<file path="src/rtl/mci_pkg.sv">
// ============================================================================
// Module  : mci_pkg
// Purpose : Shared MCI types and constants: boot sequencer state encoding,
//           MCU reset-request FSM state encoding and the default
//           acknowledge timeout for the reset-request controller.
// Ports   : none (package)
// Revision: 1.0 - initial release
// ============================================================================
`default_nettype none

package mci_pkg;

    // Boot sequencer states as observed by blocks that follow the boot flow.
    typedef enum logic [3:0] {
        BOOT_IDLE                   = 4'd0,
        BOOT_OTP_FC                 = 4'd1,
        BOOT_WAIT_CPTRA_GO          = 4'd2,
        BOOT_WAIT_MCU_RST_REQ       = 4'd3,
        BOOT_RST_MCU                = 4'd4,
        BOOT_WAIT_CPTRA_MCU_RST_REQ = 4'd5,
        BOOT_BREAKPOINT             = 4'd6
    } mci_boot_fsm_state_e;

    // MCU reset-request handshake controller states.
    typedef enum logic [1:0] {
        REQ_IDLE   = 2'd0,
        REQ_ASSERT = 2'd1,
        REQ_IN_RST = 2'd2,
        REQ_DONE   = 2'd3
    } mci_rst_req_fsm_state_e;

    localparam logic [15:0] MCI_RST_REQ_TIMEOUT_DEFAULT = 16'hFFFF;

endpackage

`default_nettype wire

</file>
<file path="src/rtl/mci_mcu_rst_req_ctrl.sv">
// ============================================================================
// Module  : mci_mcu_rst_req_ctrl
// Purpose : Converts a CSR write pulse into a level MCU reset request for the
//           boot sequencer, follows the MCU through reset and release, and
//           reports completion, dropped requests and acknowledge timeouts.
// Ports   : clk, mci_rst_b            - clock, sync active-low reset
//           rst_req_wr, err_clr       - CSR pulses (request / clear error)
//           boot_fsm, mcu_rst_b       - sequencer state and MCU reset
//           fw_boot_upd_reset,
//           fw_hitless_upd_reset      - sequencer reset-type flags
//           mcu_rst_req               - level request to sequencer
//           rst_req_busy/done/drop    - status (done, drop are 1-cycle pulses)
//           rst_req_err               - sticky acknowledge-timeout flag
//           last_rst_hitless          - type of last acknowledged reset
// Revision: 1.0 - initial release
// ============================================================================
`default_nettype none

module mci_mcu_rst_req_ctrl
    import mci_pkg::*;
#(
    parameter int unsigned           TIMEOUT_W = 16,
    parameter logic [TIMEOUT_W-1:0]  TIMEOUT   = TIMEOUT_W'(MCI_RST_REQ_TIMEOUT_DEFAULT)
) (
    input  logic                clk,
    input  logic                mci_rst_b,
    input  logic                rst_req_wr,
    input  logic                err_clr,
    input  mci_boot_fsm_state_e boot_fsm,
    input  logic                mcu_rst_b,
    input  logic                fw_boot_upd_reset,
    input  logic                fw_hitless_upd_reset,
    output logic                mcu_rst_req,
    output logic                rst_req_busy,
    output logic                rst_req_done,
    output logic                rst_req_drop,
    output logic                rst_req_err,
    output logic                last_rst_hitless
);

    localparam logic [TIMEOUT_W-1:0] c_timeout_last = TIMEOUT - TIMEOUT_W'(1);

    mci_rst_req_fsm_state_e r_state;
    mci_rst_req_fsm_state_e w_state_nxt;
    logic [TIMEOUT_W-1:0]   r_cnt;
    logic                   w_ack;
    logic                   w_timeout;
    logic                   w_err_set;
    logic                   w_drop_set;
    logic                   r_req;
    logic                   r_busy;
    logic                   r_done;
    logic                   r_drop;
    logic                   r_err;
    logic                   r_hitless;

    // The hitless flag alone identifies the reset type; the FW-boot flag is
    // its complement and carries no extra information here.
    logic                   w_unused;
    assign w_unused = fw_boot_upd_reset;

    // Counter value TIMEOUT-1 is the last ASSERT cycle, so the request is
    // visible for exactly TIMEOUT cycles before the error is raised.
    assign w_timeout  = (TIMEOUT != '0) && (r_cnt == c_timeout_last);
    assign w_drop_set = rst_req_wr && (r_state != REQ_IDLE);

    always_comb begin
        w_state_nxt = r_state;
        w_ack       = 1'b0;
        w_err_set   = 1'b0;
        case (r_state)
            REQ_IDLE: begin
                if (rst_req_wr) begin
                    w_state_nxt = REQ_ASSERT;
                end
            end
            REQ_ASSERT: begin
                // Acknowledge has priority over a coincident timeout.
                if (boot_fsm == BOOT_RST_MCU) begin
                    w_state_nxt = REQ_IN_RST;
                    w_ack       = 1'b1;
                end else if (w_timeout) begin
                    w_state_nxt = REQ_IDLE;
                    w_err_set   = 1'b1;
                end
            end
            REQ_IN_RST: begin
                if ((boot_fsm != BOOT_RST_MCU) && mcu_rst_b) begin
                    w_state_nxt = REQ_DONE;
                end
            end
            REQ_DONE: begin
                w_state_nxt = REQ_IDLE;
            end
            default: begin
                w_state_nxt = REQ_IDLE;
            end
        endcase
    end

    // Outputs are registered from the next state so they align with r_state.
    always_ff @(posedge clk) begin
        if (!mci_rst_b) begin
            r_state   <= REQ_IDLE;
            r_cnt     <= '0;
            r_req     <= 1'b0;
            r_busy    <= 1'b0;
            r_done    <= 1'b0;
            r_drop    <= 1'b0;
            r_err     <= 1'b0;
            r_hitless <= 1'b0;
        end else begin
            r_state <= w_state_nxt;
            r_req   <= (w_state_nxt == REQ_ASSERT);
            r_busy  <= (w_state_nxt != REQ_IDLE);
            r_done  <= (w_state_nxt == REQ_DONE);
            r_drop  <= w_drop_set;

            if (r_state == REQ_IDLE) begin
                r_cnt <= '0;
            end else if ((r_state == REQ_ASSERT) && (r_cnt != '1)) begin
                r_cnt <= r_cnt + TIMEOUT_W'(1);
            end

            // A new error outranks a coincident clear.
            if (w_err_set) begin
                r_err <= 1'b1;
            end else if (err_clr) begin
                r_err <= 1'b0;
            end

            if (w_ack) begin
                r_hitless <= fw_hitless_upd_reset;
            end
        end
    end

    assign mcu_rst_req      = r_req;
    assign rst_req_busy     = r_busy;
    assign rst_req_done     = r_done;
    assign rst_req_drop     = r_drop;
    assign rst_req_err      = r_err;
    assign last_rst_hitless = r_hitless;

endmodule

`default_nettype wire
</file>
<file path="config.mk">
export PLATFORM = asap7
export DESIGN_NAME = mci_mcu_rst_req_ctrl
export DESIGN_NICKNAME = d
export VERILOG_FILES = /design/src/rtl/mci_pkg.sv /design/src/rtl/mci_mcu_rst_req_ctrl.sv
export SDC_FILE = /design/constraint.sdc
export NUM_CORES = 1
export LEC_CHECK = 0
export BUFFER_PORTS_ARGS = -buffer_cell BUFx4_ASAP7_75t_R
export CORE_ASPECT_RATIO = 2
export CORE_MARGIN = 1
export CORE_UTILIZATION = 45
export CORNER = WC
export DETAILED_ROUTE_END_ITERATION = 7
export MAX_ROUTING_LAYER = M5
export PLACE_DENSITY = 0.74
export SLEW_MARGIN = 40
export SYNTH_ARGS = -nofsm -noshare
export SYNTH_HDL_FRONTEND = slang
export SYNTH_SLANG_ARGS = --single-unit
</file>
<file path="constraint.sdc">
# times in ps, capacitances in fF
create_clock -name clk -period 470 [get_ports clk]
set_clock_uncertainty 5 [all_clocks]
set_input_delay 23.5 -clock clk [delete_from_list [all_inputs] [get_ports clk]]
set_output_delay 23.5 -clock clk [all_outputs]
set_load 3 [all_outputs]
</file>
# Word level (Yosys, flattened, before mapping)
# Index checks and enable logic that the tools add are counted.
totals:
  reg_bits: 24
  in_bits: 11
  output_inout_bits: 6
  word_cells: 39
op_classes:
  add_sub_neg: 1
  n_eq_ne: 9
  n_mux: 12
  n_bitwise: 1
  reduce_logical: 8
ops:
  columns: ["cell", "count"]
  rows:
  - ["16-bit by 1-bit adder with 16-bit output (second input constant)", 1]
  - ["16-bit equality test (second input constant)", 1]
  - ["16-bit != test (second input constant)", 1]
  - ["2-bit two-way mux", 4]
  - ["2-bit one-hot mux with 4 select lines", 1]
  - ["1-bit two-way mux", 7]
  - ["2-bit equality test (second input constant)", 3]
  - ["2-bit nonzero test", 3]
  - ["2-bit by 1-bit equality test with 1-bit output (second input constant)", 2]
  - ["4-bit by 3-bit equality test with 1-bit output (second input constant)", 1]
  - ["4-bit by 3-bit != test with 1-bit output (second input constant)", 1]
  - ["1-bit logical AND", 3]
  - ["2-bit logical NOT", 1]
  - ["2-bit OR reduction", 1]
  - ["1-bit NOT", 1]

# Depth between registers and ports, before layout
# Gate-level depths: netlist (run 1).
depth:
  word_depth: 5
  mapped_depth: 7
  mapped_depth_nobuf: 5

# Worst setup path before layout (run 1)
# No wires, ideal clock.
synth_path:
  path_type: "register -> register"
  from: "register r_cnt[4]"
  to: "register r_cnt[13]"
  setup_ps: 27.6
  arrival_ps: 409.5
  required_ps: 437.4
  slack_ps: 27.9
  stages_incl_launch_ff: 6
  path_buffers: 0
  period_less_slack_ps: 442.1
  path_cell_list: "DFFHQNx1 -> OR4x1 -> OR5x1 -> OR4x1 -> XOR2x2 -> AND2x4"
synth_between:
  elab_chain_len: 2
  elab_cells_between_ends: 3
  cone_classes: "add/sub: 1; eq/ne: 1; reduce/logical: 1"
synth_lines:
  columns: ["item", "line_no", "rtl"]
  rows:
  - ["start: declaration", "mci_mcu_rst_req_ctrl.sv:45", "logic [TIMEOUT_W-1:0] r_cnt;"]
  - ["start signal: assignment", "mci_mcu_rst_req_ctrl.sv:122", "r_cnt <= r_cnt + TIMEOUT_W'(1);"]
  - ["parallel branches: the longest is 2 deep, another holds 16-bit by 1-bit adder with 16-bit output", null, null]
# Parallel ways; which one is timed is not known.
# A chain may end at the register's enable or synchronous reset.

# Worst setup path after layout (run 1)
layout_path:
  from: "register r_cnt[6]"
  to: "register r_cnt[13]"
# Same word-level chain as after synthesis.

==> impl_results.rst, run 1 <==
.. list-table::
   :header-rows: 1

   * - Metric
     - Value
   * - DRC violation count after routing
     - 0
   * - Proportion of power drawn by the clock network
     - between 20% and 30%
   * - Sinks on the clock net
     - 24
   * - Post-CTS Repair Setup Buffers
     - 0
   * - Worst-Skew Late Latency
     - 73 ps
   * - R2R Path Start
     - r_cnt[6]$_SDFFE_PP0P_
   * - Sum of overflow across all layers after global routing
     - 0
   * - Leakage power total
     - around 250 nW
   * - Transition time of the tightest slew-check pin
     - 101 ps
   * - Run status
     - finished clean
   * - Mean instance size in the synthesized netlist
     - approximately 0.13 µm²
   * - Placement Setup Slack
     - around 40 ps
   * - Final TNS setup
     - 0 ps
   * - RSZ-0062 raised after global routing
     - false
   * - Launch instance of the worst min-delay path
     - mci_rst_b
   * - Effective utilization at floorplan
     - between 40% and 50%
   * - Net Sw Frac
     - a little under a quarter
   * - Nets@finish
     - 165
   * - CTS Root Cell
     - BUFx2_ASAP7_75t_R
   * - Period Utilization, post-route
     - 94.1%
   * - Total wire length
     - between 200 and 300 µm
   * - Overall fraction of global-route tracks in use
     - 7.38%
   * - Total clock buffers created by CTS
     - 3
   * - Critical Path Sink Type
     - flip-flop
   * - GP Congestion
     - 0.532
   * - Chip height
     - 10.4 µm
   * - Total iterations of the first detailed-routing run
     - 2
   * - Fraction of final layout cells with drive strength greater than 1
     - 37.3%
   * - Data required time of the worst path
     - 520 ps
   * - Post-synthesis sequential element count
     - 24
   * - Core region area
     - 33.7 µm²
   * - Synth-to-layout area growth
     - 27.0%
   * - Slowest cell delay on critical path
     - 104 ps
   * - Worst reg2reg path depth
     - 5
   * - Hold Violations, Final
     - 0
   * - Highest attainable clock frequency
     - about 2300 MHz
   * - VDD IR-drop max
     - about 0.0013 V
   * - Overall via count from detail_route
     - 1,133
   * - Total of cells resized after clock tree synthesis
     - 0
   * - Horizontal extent of the die
     - 6.22 µm
   * - Fin worst setup slack
     - 27.8 ps
   * - Slowest library cell on the worst path
     - DFFHQNx1_ASAP7_75t_R
   * - Routed via count divided by cell count
     - 5.32
   * - Setup violations, final
     - 0
   * - Max-capacitance violation count
     - 0
   * - Post-synthesis cell area
     - 16.0 µm²
   * - CTS tree
     - done
   * - Hold/Removal Path Class
     - primary input to flip-flop
   * - Portion of total power attributed to sequential cells
     - 60.7%
   * - Seq/Total Area, Yosys
     - 43.7%
   * - Number of diodes
     - 0
   * - CP startpoint kind
     - flip-flop
   * - Clock input transition at the sequential cells of the worst setup and hold paths
     - 63 ps
   * - Capturing point of the worst reg2reg path
     - r_cnt[13]$_SDFFE_PP0P_
   * - Worst setup path category
     - flip-flop to flip-flop
   * - Area enclosed by the die boundary
     - 64.9 µm²
   * - Initial detailed-routing violation count
     - 10
   * - Vias in the first global route
     - 1,195
   * - Global-route wire length before repair
     - roughly 470 µm
   * - Final worst path period need
     - 442 ps
   * - Number of nets with antenna violations after detailed routing
     - 0
   * - Count of input and output buffers
     - 15
   * - Crit path launch
     - r_cnt[6]$_SDFFE_PP0P_
   * - Syn Inst Count
     - 124
   * - Flop2flop setup slack
     - 28 ps
   * - Worst slew margin
     - 68.4%
   * - Number of distinct library cells after synthesis
     - 24
   * - Average wire per cell in the routed design
     - 1.30 µm
   * - Top Ports
     - 17
   * - Fill count
     - 190
   * - Cell chain of the critical path
     - OR4x1 > OR5x1 > OR4x1 > XOR2x2 > AND2x4
   * - Number of H-tree branching levels
     - 1
   * - Synth warn
     - 1
   * - Final Max Tran Viols
     - 0
   * - Data arrival time of the critical path
     - 492 ps
   * - HPWL after detailed placement
     - 224 µm
   * - Kind of cell with the highest combined delay on the critical path
     - simple AND/OR/NAND/NOR gates
   * - Number of hold buffers added after CTS
     - 9
   * - Crit path max fanout
     - 3
   * - Int Power
     - 0.0000613 W
   * - Net Count, Synth
     - 135
   * - Logic depth of the worst setup path including buffers
     - 5
   * - Power density normalized to cell area
     - 3940 nW/µm²
   * - Pin count of the biggest net entering global routing
     - 16
   * - Combinational fraction of design power
     - a little under an eighth
   * - Worst Path Buf+Inv
     - 0
   * - Capture point of the critical path
     - r_cnt[13]$_SDFFE_PP0P_
   * - NetSw
     - 0.0000187 W
   * - CP most frequent cell
     - OR4x1_ASAP7_75t_R
   * - CTS max path bufs
     - 2
   * - Floorplan row count
     - 30
cells in the final DEF (no fill, tap or decap):
master	count
BUFx4f_ASAP7_75t_R	1
NOR3x1_ASAP7_75t_R	2
BUFx2_ASAP7_75t_R	19
XNOR2x2_ASAP7_75t_R	1
OAI21x1_ASAP7_75t_R	2
AOI21x1_ASAP7_75t_R	2
OR5x1_ASAP7_75t_R	2
NAND2x1_ASAP7_75t_R	12
OA21x2_ASAP7_75t_R	4
OAI22x1_ASAP7_75t_R	1
AND5x1_ASAP7_75t_R	1
AND2x4_ASAP7_75t_R	1
AND3x1_ASAP7_75t_R	10
OR3x1_ASAP7_75t_R	11
AND2x2_ASAP7_75t_R	7
DFFHQNx1_ASAP7_75t_R	24
AO21x1_ASAP7_75t_R	5
OR2x2_ASAP7_75t_R	3
XOR2x2_ASAP7_75t_R	2
BUFx4_ASAP7_75t_R	15
AND3x2_ASAP7_75t_R	1
OA211x2_ASAP7_75t_R	3
OR4x1_ASAP7_75t_R	8
NOR2x1_ASAP7_75t_R	2
INVx1_ASAP7_75t_R	14
cells by family (layout without fill, tap and decap cells):
group,count (synthesis),count (layout),share of synthesized area (%)
AO/OA/AOI/OAI,17,17,11.3
XOR/XNOR,3,3,3.00
buffers and inverters,20,49,6.64
flip-flops,24,24,43.7
AND/OR/NAND/NOR,60,60,35.4
cell type report:
class                      instances  area, µm²  area share [%]
inverter                          14      0.612            3.01
timing repair buffer              31       2.70            13.3
multi-input combinational         80       7.96            39.1
tap                               60       1.75            8.60
clock buffer                       4      0.335            1.65
sequential                        24       7.00            34.4
state kept, by name, summed over array words and instances (netlist names):
| name | flops |
|---|---|
| last_rst_hitless | 1 |
| mcu_rst_req | 1 |
| r_cnt | 16 |
| r_state | 2 |
| rst_req_busy | 1 |
| rst_req_done | 1 |
| rst_req_drop | 1 |
| rst_req_err | 1 |
layer usage:
layer	part of all wire, %	track usage [%]	routed length, µm
M7	0	-	0
M4	6.5	1.74	18
M5	2.2	2.14	6
M2	33	9.52	91
M3	58	13.5	159
M6	0	-	0
power groups by stage:
stage,Combinational (W),Sequential [W],Clock (W)
after floorplan,0.00000542,0.0000507,0
after global placement,0.00000828,0.0000508,0
after detailed placement,0.00000836,0.0000508,0
after CTS,0.00000915,0.0000487,0.0000224
after global routing,0.00000954,0.0000488,0.0000237
final,0.00000911,0.0000487,0.0000224
worst register-to-register path: cells and delay by family, from the launching register on:
kind | cells | stage delay, ps
xor gates and xnor gates | 1 | 59
DFF | 1 | 104
and+or+nand+nor | 4 | 257
synthesized netlist by cell type (all sizes together):
| library cell | count | share of area (%) |
|---|---|---|
| OR3 | 11 | 6.0 |
| OR2 | 3 | 1.6 |
| AO21 | 5 | 2.7 |
| AND5 | 1 | 0.73 |
| BUF | 6 | 2.8 |
| NAND2 | 12 | 6.6 |
| NOR3 | 2 | 2.0 |
| OAI21 | 2 | 1.5 |
| AND3 | 11 | 6.1 |
| NOR2 | 2 | 1.1 |
| OA211 | 3 | 2.2 |
| AND2 | 8 | 4.7 |
| AOI21 | 2 | 1.5 |
| OAI22 | 1 | 0.91 |
| OA21 | 4 | 2.5 |
| INV | 14 | 3.8 |
| DFFHQN | 24 | 44 |
| OR5 | 2 | 1.5 |
| XOR2 | 2 | 2.0 |
| XNOR2 | 1 | 1.0 |
| OR4 | 8 | 5.1 |
stage by stage:
stage / util [%] / cells / instance area [µm²] / total power, W / hold WS [ps]
floorplan: - / 124 / 16.0 / 0.0000561 / 21.4
global placement: 57.5 / 200 / 19.4 / 0.0000590 / 62.3
detailed placement: 57.5 / 200 / 19.4 / 0.0000591 / 63.1
CTS: 60.4 / 213 / 20.4 / 0.0000803 / 13.4
global route: 60.4 / 213 / 20.4 / 0.0000820 / 9.97
finish: 60.4 / 213 / 20.4 / 0.0000802 / 13.0
worst min path at each step:
stage | cells after the start | slack [ps] | end
6_report | 3 | 13 | r_state[1]$_SDFF_PN0_
5_1_grt | 3 | 10 | r_state[1]$_SDFF_PN0_
4_1_cts | 3 | 13 | r_state[1]$_SDFF_PN0_
3_5_place_dp | 2 | 63 | rst_req_drop$_SDFF_PN0_
3_3_place_gp | 2 | 62 | rst_req_drop$_SDFF_PN0_
2_1_floorplan | 1 | 21 | rst_req_drop$_SDFF_PN0_
(Power assumes the default switching activity.)
==> run 2, diff against run 1 <==
Settings changed: CORE_ASPECT_RATIO 2 to not set, GPL_ROUTABILITY_DRIVEN set to 0, RECOVER_POWER set to 100.
==> run 2 against run 1 <==
Compared with the run above: routed wire length down 9.4%; sequential share of layout area is 1.0 points higher; cell count is 8.9% lower; die area decreased by 2.2%; core utilization shrank 1.8 points; maximum frequency down 1.4%; combinational power down 0.5%; via count is 1.8% lower; count of clock-buffer cells in the layout stayed put; critical path depth is 1 higher; setup slack got worse by 6.3 ps.
==> impl_results.rst, run 2 (same netlist as run 1, synthesis figures left out) <==
.. list-table::
   :header-rows: 1

   * - Metric
     - Value
   * - Flip-flop count of the largest register after layout
     - 16
   * - Number of nets with antenna violations after detailed routing
     - 0
   * - Clock input transition at the sequential cells of the worst setup and hold paths
     - ~61 ps
   * - CTS Root Cell
     - BUFx2_ASAP7_75t_R
   * - Overall via count from detail_route
     - 1,113
   * - Most flops, register
     - r_cnt
   * - Number of H-tree branching levels
     - 1
   * - Chip height
     - 7.97 µm
   * - Number of hold buffers added after CTS
     - 9
   * - Top Ports
     - 17
   * - HPWL after detailed placement
     - 192 µm
   * - Core region area
     - about 34 µm²
   * - R2R Path Start
     - r_cnt[1]$_SDFFE_PP0P_
   * - Biggest regs
     - r_cnt: 16 flops, r_state: 2 flops
   * - Fraction of final layout cells with drive strength greater than 1
     - 36.8%
   * - Power density normalized to cell area
     - 4040 nW/µm²
   * - Fill count
     - 168
   * - Effective utilization at floorplan
     - 47.6%
   * - Final TNS setup
     - 0 ps
   * - Flop2flop setup slack
     - 21 ps
   * - Worst reg2reg path depth
     - 6
   * - Sinks on the clock net
     - 24
   * - CTS tree
     - done
   * - Area post-placement
     - 18.8 µm²
   * - Leakage power total
     - roughly 250 nW
   * - Final worst path period need
     - about 450 ps
   * - Routed via count divided by cell count
     - about 5.7
   * - Sum of overflow across all layers after global routing
     - 0
   * - Data arrival time of the critical path
     - 496 ps
   * - RSZ-0062 raised after global routing
     - false
   * - CP startpoint kind
     - flip-flop
   * - Area enclosed by the die boundary
     - 63.5 µm²
   * - Nets@finish
     - around 160
   * - Total clock buffers created by CTS
     - 3
   * - Post-layout total power
     - 0.0000799 W
   * - Transition time of the tightest slew-check pin
     - 93.1 ps
   * - VDD IR-drop max
     - 0.00132 V
   * - Floorplan row count
     - 21
   * - Most common cell after layout, fill and taps aside
     - DFFHQNx1_ASAP7_75t_R
   * - Post-layout instance count excluding filler cells
     - between 150 and 200
   * - Synth-to-layout area growth
     - 23.3%
   * - CTS max path bufs
     - 2
   * - Crit path max fanout
     - 6
   * - Total wire length
     - 250 µm
   * - Final Max Tran Viols
     - 0
   * - Horizontal extent of the die
     - 7.97 µm
   * - Launch instance of the worst min-delay path
     - mci_rst_b
   * - Number of diodes
     - 0
   * - Setup violations, final
     - 0
   * - Initial detailed-routing violation count
     - 43
   * - DRC violation count after routing
     - 0
   * - Hold worst-path end
     - r_state[1]$_SDFF_PN0_
   * - Capturing point of the worst reg2reg path
     - r_cnt[11]$_SDFFE_PP0P_
   * - Run status
     - finished clean
   * - Total non-filler cell area in the finished layout
     - 19.8 µm²
   * - Cell depth of the worst hold path
     - 3
   * - Total of cells resized after clock tree synthesis
     - 0
   * - Average wire per cell in the routed design
     - 1.29 µm
   * - Worst-Skew Late Latency
     - approximately 73 ps
   * - Worst slew margin
     - 70.9%
   * - Worst setup path category
     - flip-flop to flip-flop
   * - Global-route wire length before repair
     - approximately 420 µm
   * - Top library cells by usage in the layout, fill and taps aside
     - DFFHQNx1_ASAP7_75t_R, BUFx2_ASAP7_75t_R, BUFx4_ASAP7_75t_R, INVx1_ASAP7_75t_R, NAND2x1_ASAP7_75t_R
   * - Hold Violations, Final
     - 0
   * - Vias in the first global route
     - 1,064
   * - Period Utilization, post-route
     - between 90% and 100%
   * - Hold/Removal Path Class
     - primary input to flip-flop
   * - Critical Path Sink Type
     - flip-flop
   * - Total iterations of the first detailed-routing run
     - 2
   * - Count of input and output buffers
     - 15
   * - Inst Count DP
     - 181
   * - WHS
     - 14.9 ps
   * - Max-capacitance violation count
     - 0
   * - Highest attainable clock frequency
     - between 2000 and 2500 MHz
   * - Pin count of the biggest net entering global routing
     - 16
   * - Overall fraction of global-route tracks in use
     - 6.90%
   * - Data required time of the worst path
     - 518 ps
   * - Post-CTS Repair Setup Buffers
     - 0
[run 2: cell types whose count changed in the layout (fill, tap and decap cells not counted)]
cell / previous run / this run
BUFx2_ASAP7_75t_R: 19 / 18
[run 2: per-layer routing]
| layer | global-route usage [%] | wire length, µm |
|---|---|---|
| M2 | 11.7 | 100 |
| M3 | 10.4 | 119 |
| M4 | 1.78 | 14 |
| M5 | 1.94 | 15 |
| M6 | - | 0 |
| M7 | - | 0 |
[run 2: worst max-delay path: stages (launching register included)]
cell                  delay [ps]
DFFHQNx1_ASAP7_75t_R         102
OR3x1_ASAP7_75t_R             62
OR4x1_ASAP7_75t_R             84
BUFx2_ASAP7_75t_R             50
OR4x1_ASAP7_75t_R             67
NAND2x1_ASAP7_75t_R           21
AND3x1_ASAP7_75t_R            38
[run 2: layout make-up]
class	instances	area, µm²	area share (%)
Multi-Input combinational cell	80	7.96	40.3
Sequential cell	24	7.00	35.4
Timing Repair Buffer	30	2.62	13.3
Tap cell	42	1.22	6.20
Inverter	14	0.612	3.10
Clock buffer	4	0.335	1.70
[run 2: per-stage QoR]
| stage | setup slack (ps) | util, % |
|---|---|---|
| floorplan | 27.9 | - |
| global placement | 37.0 | 55.7 |
| detailed placement | 31.9 | 55.7 |
| CTS | 22.0 | 58.7 |
| global route | 6.34 | 58.7 |
| finish | 21.5 | 58.7 |
[run 2: worst max-delay path by stage]
stage                                startpoint                endpoint  slack, ps  cells past startpoint
after floorplan           r_cnt[4]$_SDFFE_PP0P_  r_cnt[13]$_SDFFE_PP0P_         28                      5
after global placement    r_cnt[2]$_SDFFE_PP0P_  r_cnt[11]$_SDFFE_PP0P_         37                      6
after detailed placement  r_cnt[2]$_SDFFE_PP0P_  r_cnt[11]$_SDFFE_PP0P_         32                      6
after CTS                 r_cnt[1]$_SDFFE_PP0P_  r_cnt[11]$_SDFFE_PP0P_         22                      6
after global routing      r_cnt[2]$_SDFFE_PP0P_  r_cnt[11]$_SDFFE_PP0P_          6                      6
final                     r_cnt[1]$_SDFFE_PP0P_  r_cnt[11]$_SDFFE_PP0P_         21                      6
[run 2: power breakdown]
group            total, W  leakage [nW]  internal, W  switching, W
combinational  0.00000906           182   0.00000479    0.00000409
clock           0.0000221          4.71   0.00000818     0.0000139
sequential      0.0000487          61.4    0.0000483   0.000000390
